## config.mk

```make
export PLATFORM = asap7
export DESIGN_NAME = inst_fetch
export DESIGN_NICKNAME = d
export VERILOG_FILES = /design/src/rtl/inst_fetch.sv
export SDC_FILE = /design/constraint.sdc
export NUM_CORES = 1
export LEC_CHECK = 0
export ABC_CLOCK_PERIOD_IN_PS = 310
export BUFFER_PORTS_ARGS = -buffer_cell BUFx3_ASAP7_75t_R
export CAP_MARGIN = 20
export CORE_MARGIN = 3
export CORE_UTILIZATION = 25
export CORNER = BC
export CTS_CLUSTER_SIZE = 10
export DETAILED_ROUTE_END_ITERATION = 7
export PLACE_DENSITY = 0.55
export SYNTH_ARGS = -nofsm -noshare
export SYNTH_HDL_FRONTEND = slang
export SYNTH_SLANG_ARGS = --single-unit
```

## constraint.sdc

```tcl
# times in ps, capacitances in fF
create_clock -name clk -period 310 [get_ports clk]
set_input_delay 15.5 -clock clk [delete_from_list [all_inputs] [get_ports clk]]
set_output_delay 15.5 -clock clk [all_outputs]
set_load 2 [all_outputs]
```

## src/rtl/inst_fetch.sv

```systemverilog
// Instruction fetch front end: fetch PC, 2-entry {pc, inst} buffer toward decode,
// redirect handling with wrong-path flush, sticky misalignment flag and delivery count.
module inst_fetch #(
   parameter logic [31:0] RESET_PC = 32'h0000_0000
) (
   input  logic        clk,
   input  logic        rst,
   output logic [31:0] imem_addr,
   input  logic [31:0] imem_inst,
   input  logic        redirect_valid,
   input  logic [31:0] redirect_pc,
   output logic        out_valid,
   input  logic        out_ready,
   output logic [31:0] out_inst,
   output logic [31:0] out_pc,
   output logic [31:0] out_pc4,
   output logic        misalign_err,
   output logic [31:0] deliver_cnt
);

   logic [31:0] fetch_pc;
   logic [31:0] head_pc, head_inst;
   logic [31:0] tail_pc, tail_inst;
   logic [1:0]  count;
   logic        push, pop;

   assign imem_addr = fetch_pc;
   assign out_valid = (count != 2'd0);
   assign out_pc    = head_pc;
   assign out_inst  = head_inst;
   // Head is zeroed whenever the buffer empties, so this yields 4 when empty
   assign out_pc4   = head_pc + 32'd4;

   assign pop  = out_valid & out_ready;
   assign push = !redirect_valid & ((count < 2'd2) | pop);

   always_ff @(posedge clk) begin
      if (rst) begin
         fetch_pc     <= RESET_PC;
         count        <= '0;
         head_pc      <= '0;
         head_inst    <= '0;
         tail_pc      <= '0;
         tail_inst    <= '0;
         misalign_err <= 1'b0;
         deliver_cnt  <= '0;
      end else begin
         if (pop)
            deliver_cnt <= deliver_cnt + 32'd1;

         if (redirect_valid) begin
            fetch_pc  <= {redirect_pc[31:2], 2'b00};
            count     <= '0;
            head_pc   <= '0;
            head_inst <= '0;
            if (redirect_pc[1:0] != 2'b00)
               misalign_err <= 1'b1;
         end else begin
            if (push)
               fetch_pc <= fetch_pc + 32'd4;

            // Shift-style buffer: head always holds the oldest entry
            unique case ({push, pop})
               2'b10: begin
                  if (count == 2'd0) begin
                     head_pc   <= fetch_pc;
                     head_inst <= imem_inst;
                  end else begin
                     tail_pc   <= fetch_pc;
                     tail_inst <= imem_inst;
                  end
                  count <= count + 2'd1;
               end
               2'b01: begin
                  if (count == 2'd2) begin
                     head_pc   <= tail_pc;
                     head_inst <= tail_inst;
                  end else begin
                     head_pc   <= '0;
                     head_inst <= '0;
                  end
                  count <= count - 2'd1;
               end
               2'b11: begin
                  if (count == 2'd2) begin
                     head_pc   <= tail_pc;
                     head_inst <= tail_inst;
                     tail_pc   <= fetch_pc;
                     tail_inst <= imem_inst;
                  end else begin
                     head_pc   <= fetch_pc;
                     head_inst <= imem_inst;
                  end
               end
               default: ;
            endcase
         end
      end
   end

endmodule

```

==> flow_summary.toml, run 1 <==
[outcome]
status = "complete, no violations"

[sta]
rsz0062_at_grt = "no"
fmax_ghz = 3.356
min_period_over_period = 0.9613
hold_viol_final = 0
setup_viol = 0
tns_ps = 0
period_minus_slack_ps = 298.0
tightest_slew_ps = 178.2
drv_slew = 0
skew_ps = 4.594
relSlewSlack = 0.4432

[worst_setup_path]
endpoint_kind = "primary output"
crit_arrival_ps = 282
startpoint_type = "flop"
critPathRequiredTime_ps = 295
crit_path_cell_trace = "OR5x1 -> OR3x2 -> OR3x1 -> BUFx3 -> OR4x1 -> XNOR2x2 -> BUFx3"
cp_common_cell = "BUFx3"
crit_slowest_cell = "DFFHQNx1"
cp_max_fo = 9
cp_slowest_stage_delay_ps = 45
critPathKind = "reg -> out"
r2r-start = "count[0]"
crit_start = "out_pc[3]"

[clocking]
cts_buffer_depth = 2
ctsResizeCount = 0
clock_latency_ps = 63
cts.sinks = 189
htree_levels = 4
cts.clk_slew.worst_paths_ps = 13
numCtsBuffers = 17
cts_tree = "built"
root_buffer = "BUFx8"

[power]
power_density_nw_per_um2 = 13380
p_leak_nw = 116.8
vdd_drop_max_mv = 4.193

[place]
port_buffers = 223
dp_hpwl_um = 3316
gp_congestion = 0.5444

[cells_and_area]
drive_above_1_share = 0.4855
utilization = 0.3339
num_antenna_cells = 0
nets = 1536
syn2layout_area_growth_pct = 31.39
final_cell_mix = "BUFx3 (235), INVx1 (196), BUFx2 (196)"
final_common_cell = "BUFx3"

[yosys]
synth.area.top_cells = "DFFHQNx1 (40%), OA211x2 (11%), AO221x1 (6.6%)"
synth_top_area_cell = "DFFHQNx1"
synth_top_area_frac = 0.3976
syn_area_um2 = 138.6
synth_cell_type_count = 32
yosys_warnings = 1
syn_inst = 1091
synth_area_per_cell_um2 = 0.1271
yosysSeqAreaShare = 0.3976
ys_ff_latch = 189

[detailed_routing]
wl_m3_um = 1948
firstDrtPassIters = 4
wl_m4_um = 607
ant_nets = 0
wl_um = 4496
drt-m2-wl_um = 1726
dr_total_vias = 11708
drc = 0
wl_per_cell_um = 2.720
drtIter0Drc = 323
routed_via_density = 7.083

[floorplan]
die_area_um2 = 873.0
die_h_um = 29.55
die_width_um = 29.55
row_count = 86
core_region_area_um2 = 545.4
top_level_ports = 230
initial_core_util = 0.2542

[min_path]
hold_path_class = "in -> reg"
hold_path.startpoint = "redirect_pc[20]"

[grt]
grt_pass1_vias = 10589
grt_max_degree = 66
grt_pass1_wl_um = 6495
gr-usage-all-layers = 0.06136
grt_overflow = 0

[job]
drv_cap = 0
per-layer routing:
metal / track usage / vias up
M4: 0.03814 / 144
M6: 0 / 0
M2: 0.1314 / 6340
M5: 0.02190 / 2
M1: - / 4550
M7: 0 / -
M3: 0.1106 / 672
stage by stage:
stage | power [W] | std cells | setup WS (ps) | hold slack (ps) | instance area (um^2)
after CTS | 0.002459 | 1653 | 4.078 | 3.230 | 182.1
after detailed placement | 0.001359 | 1422 | 53.48 | 30.78 | 158.9
after global routing | 0.002510 | 1653 | 0.1746 | 3.988 | 182.1
after floorplan | 0.001246 | 1096 | 71.15 | 18.57 | 138.8
final | 0.002437 | 1653 | 12.01 | 7.421 | 182.1
after global placement | 0.001358 | 1422 | 54.65 | 30.89 | 158.9
cells by family after synthesis:
group,synth area share
and+or+nand+nor,0.2035
DFF,0.3976
xor gates and xnor gates,0.04512
other,0.0003155
buffers and inverters,0.1080
AOI/OAI and AO/OA,0.2455
final timing paths:
kind,endpoint,slack [ps],depth (start not counted)
worst max-delay path,out_pc4[25],12,7
worst min-delay path,imem_addr[20],7,5
worst max register to register,tail_inst[12],50,6
worst min register to register,deliver_cnt[3],47,2
synthesized netlist by cell type:
| library cell | count |
|---|---|
| AND4x1 | 7 |
| OR5x1 | 12 |
| AO21x1 | 9 |
| DFFHQNx1 | 189 |
| BUFx2 | 82 |
| XOR2x2 | 1 |
| OA211x2 | 129 |
| AOI21x1 | 5 |
| AND2x2 | 30 |
| INVx2 | 1 |
| OR4x1 | 37 |
| AND3x1 | 23 |
| OR3x1 | 57 |
| INVx1 | 197 |
| NAND2x1 | 83 |
| TIELOx1 | 1 |
| XNOR2x2 | 38 |
| OR2x2 | 20 |
| AO221x1 | 63 |
| AND5x1 | 4 |
| AO31x2 | 3 |
| AO32x1 | 21 |
| BUFx3 | 2 |
| OR4x2 | 1 |
| BUFx6f | 1 |
| NOR2x1 | 27 |
| OA31x2 | 4 |
| OA21x2 | 18 |
| OAI21x1 | 20 |
| NOR3x1 | 4 |
| OR3x2 | 1 |
| OA221x2 | 1 |
flip-flops by register name, summed over array words and instances, names as in the netlist:
name,count
misalign_err,1
tail_pc,30
out_inst,32
imem_addr,30
deliver_cnt,32
out_pc,30
count,2
tail_inst,32
final cells by class:
| type | instances | area (um^2) |
|---|---|---|
| Clock buffer | 18 | 5.540 |
| Clock inverter | 14 | 3.149 |
| Fill cell | 2477 | 363.3 |
| Inverter | 198 | 8.690 |
| Multi-Input combinational cell | 618 | 68.51 |
| Sequential cell | 189 | 55.11 |
| Tap cell | 172 | 5.016 |
| Tie cell | 6 | 0.2624 |
| Timing Repair Buffer | 438 | 35.87 |
power by group:
| group | internal [W] | switching (W) | total [W] |
|---|---|---|---|
| registers | 0.000972 | 0.0000319 | 0.00100 |
| logic | 0.000205 | 0.000174 | 0.000379 |
| clock network | 0.000567 | 0.000488 | 0.00105 |
worst max-delay path, delay by kind of cell (launching register included):
| family | cells | cell delay [ps] |
|---|---|---|
| AND/OR/NAND/NOR | 4 | 116 |
| flip-flops | 1 | 45 |
| buffers and inverters | 2 | 33 |
| XOR/XNOR | 1 | 21 |
timing repair:
action / 4_1_cts / 5_1_grt
pin swaps: 2 / 1
gates cloned: 0 / 0
setup buffers: 3 / 0
endpoints found under the hold margin: 100 / 0
setup endpoints to repair: 9 / 3
hold buffers: 196 / 0
(Power assumes the default switching activity.)
==> inputs of run 2 (changes only) <==
--- a/config.mk
+++ b/config.mk
@@ -5,7 +5,7 @@
 export SDC_FILE = /design/constraint.sdc
 export NUM_CORES = 1
 export LEC_CHECK = 0
-export ABC_CLOCK_PERIOD_IN_PS = 310
+export ABC_CLOCK_PERIOD_IN_PS = 340
 export BUFFER_PORTS_ARGS = -buffer_cell BUFx3_ASAP7_75t_R
 export CAP_MARGIN = 20
 export CORE_MARGIN = 3
==> constraint.sdc (replaced) <==
# times in ps, capacitances in fF
create_clock -name clk -period 340 [get_ports clk]
set_input_delay 17 -clock clk [delete_from_list [all_inputs] [get_ports clk]]
set_output_delay 17 -clock clk [all_outputs]
set_load 2 [all_outputs]
==> flow_summary.toml, run 2 (synthesis gave the netlist of run 1 again) <==
[sta]
skew_ps = 7.945
relSlewSlack = 0.4354
drv_slew = 0
tightest_slew_ps = 180.7
rsz0062_at_grt = "no"
hold_viol_final = 0
setup_viol = 0
fmax_ghz = 3.160
min_period_over_period = 0.9308
period_minus_slack_ps = 316.5
tns_ps = 0

[floorplan]
row_count = 86
initial_core_util = 0.2542
die_area_um2 = 873.0
top_level_ports = 230
die_h_um = 29.55
die_width_um = 29.55
core_region_area_um2 = 545.4

[power]
vdd_drop_max_mv = 3.947
power_density_nw_per_um2 = 12700
p_leak_nw = 118.7

[worst_setup_path]
critPathTopFamily = "simple AND/OR/NAND/NOR gates"
cp_common_cell = "OR3x2"
cp_slowest_stage_delay_ps = 47
crit_arrival_ps = 299
crit_slowest_cell = "DFFHQNx1"
cp.depth = 7
cp.buffers_inverters = 2
crit_path_cell_trace = "OR5x1 -> OR3x2 -> OR3x2 -> BUFx6f -> OR4x1 -> XNOR2x2 -> BUFx3"
cp_max_fo = 9
critPathRequiredTime_ps = 323
endpoint_kind = "primary output"
critPathKind = "reg -> out"
startpoint_type = "flop"
r2r_cells = 7

[detailed_routing]
dr_total_vias = 11846
wl_m4_um = 602
wl_per_cell_um = 2.675
firstDrtPassIters = 4
wl_um = 4478
drc = 0
wl_m3_um = 1935
ant_nets = 0
routed_via_density = 7.076
drt-m2-wl_um = 1731
drtIter0Drc = 304

[clocking]
clock_latency_ps = 68
cts.sinks = 189
root_buffer = "BUFx8"
htree_levels = 4
numCtsBuffers = 17
cts_tree = "built"
cts.clk_slew.worst_paths_ps = 15
cts_buffer_depth = 2

[place]
dp_hpwl_um = 3289
port_buffers = 223
gp_congestion = 0.5466
dp_cells = 1421

[cells_and_area]
num_antenna_cells = 0
nets = 1557
final_cell_mix = "BUFx3 (236), BUFx2 (219), INVx1 (196)"
drive_above_1_share = 0.4933
syn2layout_area_growth_pct = 32.70
fin_cells = 1674
final_common_cell = "BUFx3"

[outcome]
status = "complete, no violations"

[grt]
grt_pass1_wl_um = 6457
grt_pass1_vias = 10592
grt_max_degree = 91
grt_overflow = 0
gr-usage-all-layers = 0.06065

[min_path]
hold_depth = 5
hold_path_class = "in -> reg"

[job]
drv_cap = 0
## run 2: changes by cell type in the layout (fill, tap and decap cells not counted), sizes merged
cell	previous run	this run
BUF	456	481
INV	206	205
CKINVDC	6	3
## run 2: worst reg2reg max path, stage delays in order (launching register included)
cell and delay, ps:
DFFHQNx1 51, AND2x2 26, INVx2 10, NAND2x1 19
OA21x2 43, BUFx3 39, AO221x1 41, OA211x2 26
## run 2: final cells by class
cell class                 instances  area (um^2)
clock inverter                    10        1.954
tap                              172        5.016
fill                            2496        361.5
clock buffer                      22        7.130
tie                                6       0.2624
inverter                         198        8.690
multi-input combinational        618        68.53
timing repair buffer             459        37.27
sequential                       189        55.11
## run 2: final timing paths
path                        start         endpoint  slack [ps]
setup / recovery        out_pc[2]      out_pc4[30]          24
hold / removal     redirect_pc[9]     imem_addr[9]           6
setup reg to reg         count[1]      out_inst[8]          86
hold reg to reg   deliver_cnt[10]  deliver_cnt[10]          48
## run 2: metrics by stage
stage                     cell area [um^2]  total power, W    util  setup slack [ps]  hold slack, ps
final                                184.0        0.002335  0.3373             23.53           5.534
after global routing                 184.0        0.002399  0.3373             13.94           2.116
after CTS                            181.6        0.002345  0.3330             6.275         0.05967
after detailed placement             158.6        0.001238  0.2909             60.28           32.51
after global placement               158.6        0.001238  0.2909             62.03           32.60
after floorplan                      138.8        0.001136       -             99.65           20.07
## run 2: what timing repair did
item	4_1_cts	5_1_grt
pin swaps	1	1
endpoints found under the setup margin	1	1
gates resized for setup	1	0
setup buffers	1	2
hold buffers	189	29
gates cloned	0	0
endpoints found under the hold margin	100	29
## run 2: metal layers
| layer | share of wire | up-vias | global-route usage |
|---|---|---|---|
| M5 | 0.046 | 6 | 0.02244 |
| M6 | 0 | 4 | 0 |
| M7 | 0 | - | 0 |
| M2 | 0.39 | 6421 | 0.1318 |
| M1 | - | 4592 | - |
| M4 | 0.13 | 155 | 0.03488 |
| M3 | 0.43 | 668 | 0.1092 |
## run 2: where the power goes
group          switching (W)  internal (W)  leakage [nW]
combinational       0.000158      0.000190          79.3
sequential         0.0000292      0.000886          30.9
clock               0.000426      0.000646          8.46
total               0.000614       0.00172           119
==> inputs of run 3 (changes only) <==
--- a/config.mk
+++ b/config.mk
@@ -5,7 +5,7 @@
 export SDC_FILE = /design/constraint.sdc
 export NUM_CORES = 1
 export LEC_CHECK = 0
-export ABC_CLOCK_PERIOD_IN_PS = 340
+export ABC_CLOCK_PERIOD_IN_PS = 410
 export BUFFER_PORTS_ARGS = -buffer_cell BUFx3_ASAP7_75t_R
 export CAP_MARGIN = 20
 export CORE_MARGIN = 3
==> constraint.sdc (replaced) <==
# times in ps, capacitances in fF
create_clock -name clk -period 410 [get_ports clk]
set_input_delay 20.5 -clock clk [delete_from_list [all_inputs] [get_ports clk]]
set_output_delay 20.5 -clock clk [all_outputs]
set_load 2 [all_outputs]
==> flow_summary.toml, run 3 (synthesis gave the netlist of run 1 again) <==
[floorplan]
initial_core_util = 0.2542
die_width_um = 29.55
die_area_um2 = 873.0
die_h_um = 29.55
core_region_area_um2 = 545.4
row_count = 86
top_level_ports = 230

[cells_and_area]
nets = 1490
utilization = 0.3277
final_common_cell = "BUFx3"
num_antenna_cells = 0
final_cell_area_um2 = 178.8
drive_above_1_share = 0.4690
syn2layout_area_growth_pct = 28.94
final_cell_mix = "BUFx3 (230), INVx1 (196), DFFHQNx1 (189)"

[sta]
period_minus_slack_ps = 347.0
hold_viol_final = 0
fmax_ghz = 2.882
tightest_slew_ps = 236.6
relSlewSlack = 0.2605
setup_viol = 0
drv_slew = 0
skew_ps = 6.917
fin_ws_ps = 63.03
min_period_over_period = 0.8463
rsz0062_at_grt = "no"
tns_ps = 0

[detailed_routing]
routed_via_density = 7.276
ant_nets = 0
wl_um = 4465
dr_total_vias = 11692
drtIter0Drc = 415
firstDrtPassIters = 4
wl_per_cell_um = 2.778
drc = 0

[worst_setup_path]
cp_max_fo = 10
critPathRequiredTime_ps = 390
critPathKind = "reg -> out"
endpoint_kind = "primary output"
startpoint_type = "flop"
crit_arrival_ps = 326

[grt]
grt_pass1_vias = 10522
grt_max_degree = 63
gr-usage-all-layers = 0.06051
grt_overflow = 0
grt_pass1_wl_um = 6426

[clocking]
htree_levels = 4
cts.clk_slew.worst_paths_ps = 15
numCtsBuffers = 17
cts_buffer_depth = 2
cts_tree = "built"
clock_latency_ps = 65
root_buffer = "BUFx8"
cts.sinks = 189

[place]
dpl_cell_area_um2 = 158.0
port_buffers = 223
gp_congestion = 0.5380
dp_hpwl_um = 3246
dp_slack_ps = 126.3

[power]
p_leak_nw = 113.9
vdd_drop_max_mv = 3.441
power_density_nw_per_um2 = 10550

[min_path]
hold_path_class = "in -> reg"

[outcome]
status = "complete, no violations"

[job]
drv_cap = 0
## run 3: cell types whose count changed in the layout (fill, tap and decap cells not counted), sizes merged
cell	change
CKINVDC	+2
INV	-4
BUF	-65
## run 3: final timing paths
| check | from | endpoint | slack [ps] | cells after the start |
|---|---|---|---|---|
| setup / recovery | out_pc[2] | out_pc4[31] | 63 | 6 |
| hold / removal | redirect_pc[11] | imem_addr[11] | 2 | 5 |
| setup reg to reg | count[1] | out_pc[20] | 111 | 6 |
| hold reg to reg | deliver_cnt[4] | deliver_cnt[5] | 46 | 2 |
## run 3: stage by stage
stage	power (W)	instances	hold WS, ps
after floorplan	0.0009419	1096	23.57
after global placement	0.001025	1415	35.97
after detailed placement	0.001026	1415	35.88
after CTS	0.001899	1601	0.04428
after global routing	0.001937	1607	0.5285
final	0.001887	1607	2.362
## run 3: power by group
group / switching (W) / total (W) / internal (W)
clock: 0.000331 / 0.000850 / 0.000520
combinational: 0.000128 / 0.000277 / 0.000149
sequential: 0.0000244 / 0.000760 / 0.000735
## run 3: worst max-delay path: stages, from the launching register on
cell	delay (ps)
DFFHQNx1	48
OR5x1	45
OR3x2	38
OR3x1	45
OR5x1	45
XNOR2x2	24
BUFx3	13
## run 3: layout make-up
cell class,instances,area [um^2]
timing repair buffer,392,32.08
sequential,189,55.11
inverter,198,8.690
multi-input combinational,618,68.51
clock buffer,24,7.159
fill,2502,366.7
clock inverter,8,1.925
tap,172,5.016
tie,6,0.2624
## run 3: metal layers
metal  wire length (um)  track usage  up-vias
M7                    0            0        -
M6                    0            0        2
M4                  589      0.03488      150
M3                 1905       0.1075      712
M1                    -            -     4458
M5                  234      0.02331        2
M2                 1735       0.1324     6368
## run 3: timing repair
item                      in CTS  in global routing
hold endpoints to repair      98                  6
resized for setup              0                  0
hold buffers                 154                  6
setup buffers                  0                  0
